### src/rtl/regbank8_rd2_pkg.sv
// Shared CPU types and constants for the decode-stage register bank,
// plus the per-bit 8:1 read-select mux used on every read port.
package regbank8_rd2_pkg;

  localparam int NUM_REGS     = 8;
  localparam int ZERO_REG_IDX = 7;
  localparam int WORD_W       = 64;

  typedef logic [2:0]        reg_idx_t;
  typedef logic [WORD_W-1:0] word_t;

  // One output bit selected from eight entry bits; every 3-bit code is decoded.
  function automatic logic mux8_bit(input logic [7:0] ins, input reg_idx_t sel);
    return ins[sel];
  endfunction

endpackage

### src/rtl/regbank8_rd2_decoder3to8.sv
// One-hot 3:8 decoder with enable; drives the write-enable lines of the bank.
module decoder3to8
  import regbank8_rd2_pkg::*;
(
  input  reg_idx_t   in,
  input  logic       en,
  output logic [7:0] out
);

  always_comb begin
    out = '0;
    if (en) out[in] = 1'b1;
  end

endmodule

### src/rtl/regbank8_rd2.sv
// Eight-entry, one-write/two-read register bank with a hardwired zero entry
// and optional same-cycle write-to-read forwarding.
module regbank8_rd2
  import regbank8_rd2_pkg::*;
#(
  parameter int WIDTH    = WORD_W,
  parameter int BYPASS   = 1,
  parameter int ZERO_REG = ZERO_REG_IDX
) (
  input  logic             clk,
  input  logic             reset_n,
  input  logic             wr_en,
  input  reg_idx_t         wr_reg,
  input  logic [WIDTH-1:0] wr_data,
  input  reg_idx_t         rd_reg1,
  input  reg_idx_t         rd_reg2,
  output logic [WIDTH-1:0] rd_data1,
  output logic [WIDTH-1:0] rd_data2
);

  // No handshake: a write is accepted every cycle wr_en is high and both read
  // ports always present data; stalling is handled by the surrounding pipeline.

  localparam reg_idx_t   ZERO_IDX  = reg_idx_t'(ZERO_REG);
  localparam logic [7:0] ZERO_MASK = 8'(1) << ZERO_IDX;

  logic [NUM_REGS-1:0][WIDTH-1:0] regs_q, regs_d;
  logic [7:0]                     dec_raw;
  logic [7:0]                     we_line;
  logic [WIDTH-1:0]               mux1, mux2;

  decoder3to8 u_wr_dec (
    .in  (wr_reg),
    .en  (wr_en),
    .out (dec_raw)
  );

  assign we_line = dec_raw & ~ZERO_MASK;

  always_comb begin
    regs_d = regs_q;
    for (int i = 0; i < NUM_REGS; i++) begin
      if (we_line[i]) regs_d[i] = wr_data;
    end
  end

  always_ff @(posedge clk or negedge reset_n) begin
    if (!reset_n) regs_q <= '0;
    else          regs_q <= regs_d;
  end

  for (genvar b = 0; b < WIDTH; b++) begin : g_rd_bit
    logic [7:0] ins;
    always_comb begin
      ins = '0;
      for (int i = 0; i < NUM_REGS; i++) ins[i] = regs_q[i][b];
    end
    assign mux1[b] = mux8_bit(ins, rd_reg1);
    assign mux2[b] = mux8_bit(ins, rd_reg2);
  end

  // Zero register and reset dominate; forwarding only overrides stored data.
  always_comb begin
    rd_data1 = mux1;
    if (!reset_n || rd_reg1 == ZERO_IDX)
      rd_data1 = '0;
    else if (BYPASS != 0 && wr_en && wr_reg == rd_reg1)
      rd_data1 = wr_data;
  end

  always_comb begin
    rd_data2 = mux2;
    if (!reset_n || rd_reg2 == ZERO_IDX)
      rd_data2 = '0;
    else if (BYPASS != 0 && wr_en && wr_reg == rd_reg2)
      rd_data2 = wr_data;
  end

endmodule

### config.mk
export PLATFORM = ihp-sg13g2
export DESIGN_NAME = regbank8_rd2
export DESIGN_NICKNAME = d
export VERILOG_FILES = /design/src/rtl/regbank8_rd2_pkg.sv /design/src/rtl/regbank8_rd2_decoder3to8.sv /design/src/rtl/regbank8_rd2.sv
export SDC_FILE = /design/constraint.sdc
export NUM_CORES = 1
export LEC_CHECK = 0
export ABC_AREA = 1
export BUFFER_PORTS_ARGS = -buffer_cell sg13g2_buf_2
export CAP_MARGIN = 10
export CORE_MARGIN = 24
export CORE_UTILIZATION = 66
export DETAILED_ROUTE_END_ITERATION = 7
export PLACE_DENSITY_LB_ADDON = 0.15
export SETUP_SLACK_MARGIN = 0.3
export SYNTH_ARGS = -nofsm -noshare
export SYNTH_HDL_FRONTEND = slang
export SYNTH_SLANG_ARGS = --single-unit
### constraint.sdc
create_clock -name clk -period 2.31 [get_ports clk]
set_clock_uncertainty 0.2 [all_clocks]
set_input_delay 0.231 -clock clk [delete_from_list [all_inputs] [get_ports clk]]
set_output_delay 0.231 -clock clk [all_outputs]
set_load 0.005 [all_outputs]
==> impl_metrics.json, run 1 <==
{
  "drv_fanout": 0,
  "cp.required_ns": 1.88,
  "cts-root-buf": "buf_16",
  "detail-route-antenna-nets": 0,
  "wl_metal4_microns": 11900,
  "tap_cells": 0,
  "synth_area_sq_mm": 0.0530,
  "setup_violations": 0,
  "worstSetupEndpointType": "output port",
  "area_delta_synth_final_pct": 8.44,
  "arrival_ns": 1.52,
  "fmax_ghz": 0.513,
  "min_from": "wr_data[17]",
  "crit_type": "in -> out",
  "num_antenna_cells": 0,
  "grt_pass1_vias": 28200,
  "crit_path_start": "rd_reg2[1]",
  "synth.area.top_cells": "dfrbpq_1, nand2_1, o21ai_1, nand3_1, nor2_1",
  "ys_types": 23,
  "yosysTopAreaCell": "dfrbpq_1",
  "ys_dominant_reg_cell": "dfrbpq_1",
  "setup_tns_ns": 0,
  "status": "complete, no violations",
  "core_region_area_sq_mm": 0.0792,
  "grt_max_degree": 9,
  "clock_sinks": 448,
  "min_period_ns": 1.95,
  "clkLatencyLatePin_ns": 0.29,
  "grt_pass1_wl_microns": 199000,
  "rows": 74,
  "hold_class": "in -> reg",
  "port_buffers": 203,
  "yosys_warnings": 1,
  "slew_viol_final": 0,
  "nets": 4483,
  "ys_ff_latch": 448,
  "drt_iter0_drc": 2423,
  "initial_core_util_pct": 66.9,
  "whs_ns": 0.0429,
  "dp_hpwl_microns": 98600,
  "dieArea_sq_mm": 0.110,
  "fin_crit_sh_pct": 84.4,
  "largest_register_ffs": 448,
  "io_pins": 204,
  "die_x_microns": 331,
  "timing.rr.end": "g_rd_bit[16].ins[6]",
  "maxSlewHeadroom_pct": 83.1,
  "grt_overflow": 0,
  "ir_worst_vdd_mv": 13.1,
  "groute.usage.overall_pct": 14.8,
  "drive_gt1_share_pct": 15.6,
  "cts-buffers-inserted": 65,
  "synth_top_area_share_pct": 41.4,
  "routed_wl_microns": 129000,
  "wl_metal2_microns": 60300,
  "synth_common_cells": "nand2_1, o21ai_1, dfrbpq_1",
  "first_pass_iters": 5,
  "syn-mean-instance-area_sq_um": 13.7,
  "cts_tree": "built",
  "syn_inst": 3876,
  "hold_viol_final": 0,
  "rsz0062_at_grt": "true",
  "gp_congestion": 0.524,
  "power_density_mw_per_mm2": 396,
  "critPathLaunchType": "input port",
  "yosysMostFrequentCell": "nand2_1",
  "r2r-start": "g_rd_bit[16].ins[6]",
  "worst_slew_pin_slew_ns": 0.423,
  "die_y_microns": 331,
  "cts.clk_slew.worst_paths_ns": 0.02,
  "avgViaCountPerCell": 6.68,
  "routedWlPerCell_microns": 29.4,
  "antenna_found_initial": 0,
  "ys_seq_area_share_pct": 41.4,
  "dr_wl_metal3_microns": 57000,
  "cts-htree-levels": 3,
  "rrSetupSlack_ns": 1.60,
  "critical_path.max_fanout": 8,
  "drv_cap": 0,
  "drc": 0,
  "cts_buffer_depth": 3,
  "reg2reg_depth": 2,
  "p_leak_uw": 1.70,
  "vias": 29400,
  "crit_path_end": "rd_data2[33]",
  "synth_nets": 3952
}
[power by group]
part / switching (uW) / internal, uW / total [uW]
Sequential: 693 / 12300 / 13000
Combinational: 2060 / 1330 / 3390
Clock: 2280 / 4090 / 6370
[per-layer routing]
layer   vias to the layer above  share of wire (%)  global-route usage (%)
Metal2                    13700                 47                    36.1
Metal5                        -               0.15                 0.00924
Metal1                    14000                  -                       -
Metal3                     1681                 44                    23.3
Metal4                       31                9.2                    1.22
[layout by cell type (no fill, tap or decap), types with 65 or more instances in the layout]
| cell type | n |
|---|---|
| nor2_1 | 339 |
| nand3_1 | 359 |
| a21oi_2 | 80 |
| o21ai_1 | 469 |
| nand2_1 | 1025 |
| buf_1 | 425 |
| a21oi_1 | 225 |
| nand2_2 | 107 |
| buf_16 | 65 |
| inv_1 | 183 |
| dfrbpq_1 | 448 |
| nor3_1 | 118 |
| buf_2 | 311 |
[area by class of cell]
| class | instances | area [sq um] |
|---|---|---|
| clock buffer | 65 | 2950 |
| sequential | 448 | 21900 |
| inverter | 199 | 1130 |
| timing repair buffer | 778 | 6680 |
| multi-input combinational | 2915 | 24800 |
| fill | 3816 | 21700 |
[kinds of logic after synthesis]
logic type | share of synthesized area, %
AO/OA/AOI/OAI | 14.1
XOR/XNOR | 0.137
buffers and inverters | 11.9
flip-flops | 41.4
AND/OR/NAND/NOR | 32.5
[per-stage QoR]
stage                     util (%)  total power (uW)  instances  instance area [sq um]  setup WS [ns]
after floorplan                  -             15200       3876                  53000          0.915
after global placement        68.4             16200       4328                  54200          0.166
after detailed placement      68.4             16300       4328                  54200          0.164
after CTS                     72.3             22700       4402                  57300          0.299
after global routing          72.6             23500       4405                  57500          0.282
final                         72.6             22800       4405                  57500          0.360
[worst min-delay path by stage]
| stage | depth (start not counted) | slack, ns | to |
|---|---|---|---|
| final | 3 | 0.04 | g_rd_bit[17].ins[5] |
| after global routing | 3 | 0.01 | g_rd_bit[17].ins[0] |
| after global placement | 2 | 0.08 | g_rd_bit[27].ins[1] |
| after floorplan | 2 | 0.07 | g_rd_bit[14].ins[2] |
| after detailed placement | 2 | 0.08 | g_rd_bit[0].ins[0] |
| after CTS | 3 | 0.006 | g_rd_bit[17].ins[0] |
[worst max-delay path: stages]
cell	delay [ns]
buf_2	0.11
nand2_2	0.08
inv_4	0.08
a21oi_2	0.06
inv_1	0.32
buf_4	0.29
buf_2	0.19
a21oi_2	0.05
buf_2	0.09
[what timing repair did]
item | CTS | global route
hold endpoints to repair | 34 | 0
pin swaps | 2 | 0
gates resized for setup | 23 | 57
setup endpoints to repair | 106 | 99
hold buffers | 5 | 0
setup buffers | 4 | 3
Note: power is estimated with default switching activity, not from simulation.
==> run 2: changes to the inputs <==
- CORE_UTILIZATION: 66 -> 56
- clock period: 2.31 -> 1.7 ns (I/O delays scaled with it)
==> impl_metrics.json, run 2 (same netlist as run 1, synthesis figures left out) <==
{
  "p_leak_uw": 2.24,
  "antenna_found_initial": 0,
  "rsz0062_at_grt": "true",
  "core_region_area_sq_mm": 0.0930,
  "cts-root-buf": "buf_16",
  "cts_tree": "built",
  "critical_path.max_fanout": 7,
  "layout_commonest_cell": "nand2_1",
  "fin_cells": 4636,
  "port_buffers": 203,
  "groute.usage.overall_pct": 13.5,
  "drive_gt1_share_pct": 28.9,
  "clkLatencyLatePin_ns": 0.29,
  "rows": 80,
  "hold_viol_final": 0,
  "tap_cells": 0,
  "setup_tns_ns": 0,
  "critPathLaunchType": "input port",
  "clock_sinks": 448,
  "worst_slew_pin_slew_ns": 0.298,
  "grt_overflow": 0,
  "drv_cap": 0,
  "drc": 0,
  "crit_type": "in -> out",
  "fin_ws_ns": 0.192,
  "largest_register_ffs": 448,
  "wl_metal4_microns": 6720,
  "dieArea_sq_mm": 0.127,
  "whs_ns": 0.0521,
  "slew_viol_final": 0,
  "num-fill-cells": 4353,
  "die_x_microns": 356,
  "design_area_sq_mm": 0.0664,
  "io_pins": 204,
  "wl_metal2_microns": 65200,
  "placed_area_sq_mm": 0.0567,
  "fin_crit_sh_pct": 88.7,
  "drv_fanout": 0,
  "final_cell_mix": "nand2_1, o21ai_1, buf_1",
  "area_delta_synth_final_pct": 25.2,
  "cts_buffer_depth": 3,
  "grt_pass1_vias": 28300,
  "num_antenna_cells": 0,
  "cts-htree-levels": 3,
  "dp_hpwl_microns": 100000,
  "gp_congestion": 0.527,
  "first_pass_iters": 5,
  "ir_worst_vdd_mv": 21.9,
  "nets": 4714,
  "initial_core_util_pct": 57.0,
  "status": "complete, no violations",
  "cts-buffers-inserted": 65,
  "maxSlewHeadroom_pct": 88.1,
  "setup_violations": 0,
  "grt_pass1_wl_microns": 203000,
  "cp.required_ns": 1.33,
  "avgViaCountPerCell": 6.30,
  "dr_wl_metal3_microns": 64000,
  "hold_class": "in -> reg",
  "min_period_ns": 1.51,
  "dp_cells": 4447,
  "cts.clk_slew.worst_paths_ns": 0.03,
  "routed_wl_microns": 136000,
  "worstSetupEndpointType": "output port",
  "fmax_ghz": 0.663,
  "detail-route-antenna-nets": 0,
  "power_density_mw_per_mm2": 484,
  "arrival_ns": 1.14,
  "routedWlPerCell_microns": 29.4,
  "drt_iter0_drc": 1842,
  "grt_max_degree": 9,
  "place_ws_ns": -0.215,
  "die_y_microns": 356,
  "vias": 29200
}
## run 2: cell types whose count changed in the layout (fill, tap and decap cells not counted), moves of 87 or more
cell and delta:
dfrbpq_2 +87, nand2_1 -94, buf_8 +128, dfrbpq_1 -87, nand2_2 +94
## run 2: where the power goes
part / switching (uW) / internal (uW)
clock: 3150 / 5560
sequential: 953 / 16800
combinational: 3060 / 2570
total: 7170 / 25000
## run 2: what timing repair did
item                                   CTS  global route
resized for setup                      508           318
pin swaps                              109           136
endpoints found under the hold margin  289             0
setup buffers                           41            28
setup endpoints to repair              128           132
hold buffers                            55             0
## run 2: path summary, 6_finish.rpt
path                                      from                   to  slack [ns]  depth (start not counted)
max                                 rd_reg1[0]         rd_data1[17]        0.19                         13
min                                  wr_reg[0]  g_rd_bit[52].ins[6]        0.05                          5
max reg2reg                g_rd_bit[25].ins[4]  g_rd_bit[25].ins[4]        0.94                          4
min reg2reg                g_rd_bit[37].ins[1]  g_rd_bit[37].ins[1]        0.09                          2
max in group asynchronous              reset_n   g_rd_bit[4].ins[5]        0.56                          5
min in group asynchronous              reset_n  g_rd_bit[42].ins[1]        0.17                          3
## run 2: worst max-delay path, stage by stage
cell	delay [ns]
buf_16	0.07
buf_16	0.07
nand2_2	0.04
nand3_1	0.09
nor2_2	0.09
buf_8	0.10
buf_16	0.09
buf_1	0.08
buf_2	0.08
nor2_2	0.03
nand2_2	0.06
a21oi_2	0.06
buf_2	0.08
## run 2: stage by stage
stage / power (uW) / utilization (%)
global placement: 22300 / 61.0
global route: 33200 / 71.3
detailed placement: 22400 / 61.0
floorplan: 20700 / -
CTS: 31600 / 69.2
finish: 32100 / 71.3
## run 2: final cells by class
type	count	area [sq um]	area share (%)
multi-input cells	2915	26300	39.6
clock buffers	65	2950	4.44
flip-flops and latches	448	22100	33.3
inverters	199	1220	1.85
repair buffers	1009	13800	20.8
## run 2: metal layers
metal   share of wire, %  track usage, %
Metal3                47            23.2
Metal5              0.21               0
Metal4               4.9           0.372
Metal2                48            31.1
==> run 3: changes to the inputs <==
- ABC_CLOCK_PERIOD_IN_PS: unset -> 1700
- CTS_CLUSTER_SIZE: unset -> 8
- PLACE_DENSITY: unset -> 0.77
- PLACE_DENSITY_LB_ADDON: 0.15 -> unset
==> impl_metrics.json, run 3 (same netlist as run 1, synthesis figures left out) <==
{
  "power.share.combinational_pct": 18.2,
  "fin_ws_ns": 0.192,
  "grt_pass1_vias": 29000,
  "clkLatencyLatePin_ns": 0.29,
  "setup_tns_ns": 0,
  "dp_hpwl_microns": 101000,
  "place_ws_ns": -0.0547,
  "crit_type": "in -> out",
  "drt_iter0_drc": 2622,
  "drc": 0,
  "multi_input_area_sq_mm": 0.0267,
  "num-fill-cells": 3966,
  "cp.required_ns": 1.33,
  "first_pass_iters": 6,
  "cts-root-buf": "buf_16",
  "initial_core_util_pct": 57.0,
  "arrival_ns": 1.14,
  "p_leak_uw": 2.27,
  "reg2reg_depth": 5,
  "p_total_uw": 32500,
  "vias": 30400,
  "hold_viol_final": 0,
  "worst_slew_pin_slew_ns": 0.287,
  "drive_gt1_share_pct": 31.9,
  "critical_path.max_fanout": 7,
  "placed_area_sq_mm": 0.0562,
  "grt_overflow": 0,
  "rsz0062_at_grt": "true",
  "min_period_ns": 1.51,
  "wl_metal2_microns": 69200,
  "dr_wl_metal3_microns": 64500,
  "groute.usage.overall_pct": 13.9,
  "drv_fanout": 0,
  "cts_tree": "built",
  "grt_max_degree": 9,
  "port_buffers": 203,
  "swShare_pct": 22.8,
  "wl_metal4_microns": 10400,
  "gp_congestion": 0.543,
  "status": "complete, no violations",
  "rows": 80,
  "power_frac_seq_pct": 55.0,
  "p_int_uw": 25100,
  "cts-buffers-inserted": 65,
  "cts.clk_slew.worst_paths_ns": 0.03,
  "design_area_sq_mm": 0.0674,
  "clock_sinks": 448,
  "fmax_ghz": 0.663,
  "area_delta_synth_final_pct": 27.1,
  "io_pins": 204,
  "worstSetupEndpointType": "output port",
  "critPathLaunchType": "input port",
  "power_density_mw_per_mm2": 483,
  "routedWlPerCell_microns": 31.0,
  "fin_crit_sh_pct": 88.7,
  "die_x_microns": 356,
  "routed_wl_microns": 144000,
  "cts-htree-levels": 3,
  "nets": 4744,
  "tap_cells": 0,
  "dieArea_sq_mm": 0.127,
  "fin_cells": 4666,
  "maxSlewHeadroom_pct": 88.6,
  "grt_pass1_wl_microns": 210000,
  "detail-route-antenna-nets": 0,
  "ff_latch_area_sq_mm": 0.0222,
  "cts_buffer_depth": 3,
  "avgViaCountPerCell": 6.52,
  "p_switching_uw": 7400,
  "layout_commonest_cell": "nand2_1",
  "clock_power_share_pct": 26.8,
  "num_antenna_cells": 0,
  "die_y_microns": 356,
  "core_region_area_sq_mm": 0.0930,
  "setup_violations": 0,
  "drv_cap": 0,
  "dp_cells": 4417,
  "slew_viol_final": 0,
  "antenna_found_initial": 0,
  "ir_worst_vdd_mv": 16.7,
  "largest_register_ffs": 448,
  "hold_class": "in -> reg",
  "whs_path_depth": 3,
  "final_cell_mix": "nand2_1, o21ai_1, buf_1"
}
## run 3: changes by cell type in the layout (fill, tap and decap cells not counted), moves of 9 or more
| cell | change |
|---|---|
| nor2_2 | +41 |
| dlygate4sd3_1 | +9 |
| buf_1 | +10 |
| buf_4 | +10 |
| nor3_2 | +20 |
| nor2_1 | -41 |
| nor3_1 | -20 |
| dfrbpq_1 | -47 |
| nand2_2 | +13 |
| nand2_1 | -13 |
| dfrbpq_2 | +47 |
## run 3: timing repair
| item | in CTS | in global routing |
|---|---|---|
| endpoints found under the hold margin | 341 | 0 |
| endpoints found under the setup margin | 128 | 180 |
| hold buffers | 64 | 0 |
| setup buffers | 83 | 37 |
| pin swaps | 254 | 244 |
| gates resized for setup | 658 | 363 |
## run 3: power by group through the flow
stage / Combinational, uW / Clock, uW / Sequential (uW)
after floorplan: 3250 / 0 / 17400
after global placement: 4490 / 0 / 17700
after detailed placement: 4640 / 0 / 17700
after CTS: 5380 / 8670 / 17800
after global routing: 6450 / 9040 / 18000
final: 5930 / 8720 / 17900
## run 3: cell type report
cell class / count / area share (%)
repair buffers: 1039 / 21.3
inverters: 199 / 1.80
clock buffers: 65 / 4.38
flip-flops and latches: 448 / 32.9
multi-input cells: 2915 / 39.6
## run 3: stage by stage
stage / hold slack (ns) / utilization (%)
3_5_place_dp: 0.0806 / 60.4
3_3_place_gp: 0.0774 / 60.4
5_1_grt: 0.0200 / 72.4
4_1_cts: 0.00449 / 69.9
2_1_floorplan: 0.0670 / -
6_report: 0.0558 / 72.4
## run 3: path summary, 6_finish.rpt
| path | start | endpoint | slack [ns] |
|---|---|---|---|
| max | rd_reg2[1] | rd_data2[20] | 0.19 |
| min | wr_data[33] | g_rd_bit[33].ins[6] | 0.06 |
| max reg2reg | g_rd_bit[8].ins[5] | g_rd_bit[8].ins[5] | 0.87 |
| min reg2reg | g_rd_bit[10].ins[1] | g_rd_bit[10].ins[1] | 0.09 |
| max in group asynchronous | reset_n | g_rd_bit[49].ins[3] | 0.50 |
| min in group asynchronous | reset_n | g_rd_bit[30].ins[2] | 0.17 |
## run 3: layer usage
| layer | vias up | share of wire, % | track usage (%) |
|---|---|---|---|
| Metal3 | 1519 | 45 | 23.0 |
| Metal5 | - | 0.17 | 0 |
| Metal1 | 14600 | - | - |
| Metal4 | 28 | 7.2 | 0.432 |
| Metal2 | 14300 | 48 | 33.2 |
## run 3: critical path, stage by stage
cell and delay, ns:
buf_16 0.06, buf_8 0.08, buf_4 0.13, buf_2 0.14
nand3_1 0.11, nand2_1 0.07, nor2_2 0.05, nor2_2 0.08
nand2_2 0.09, a21oi_2 0.08, buf_2 0.09
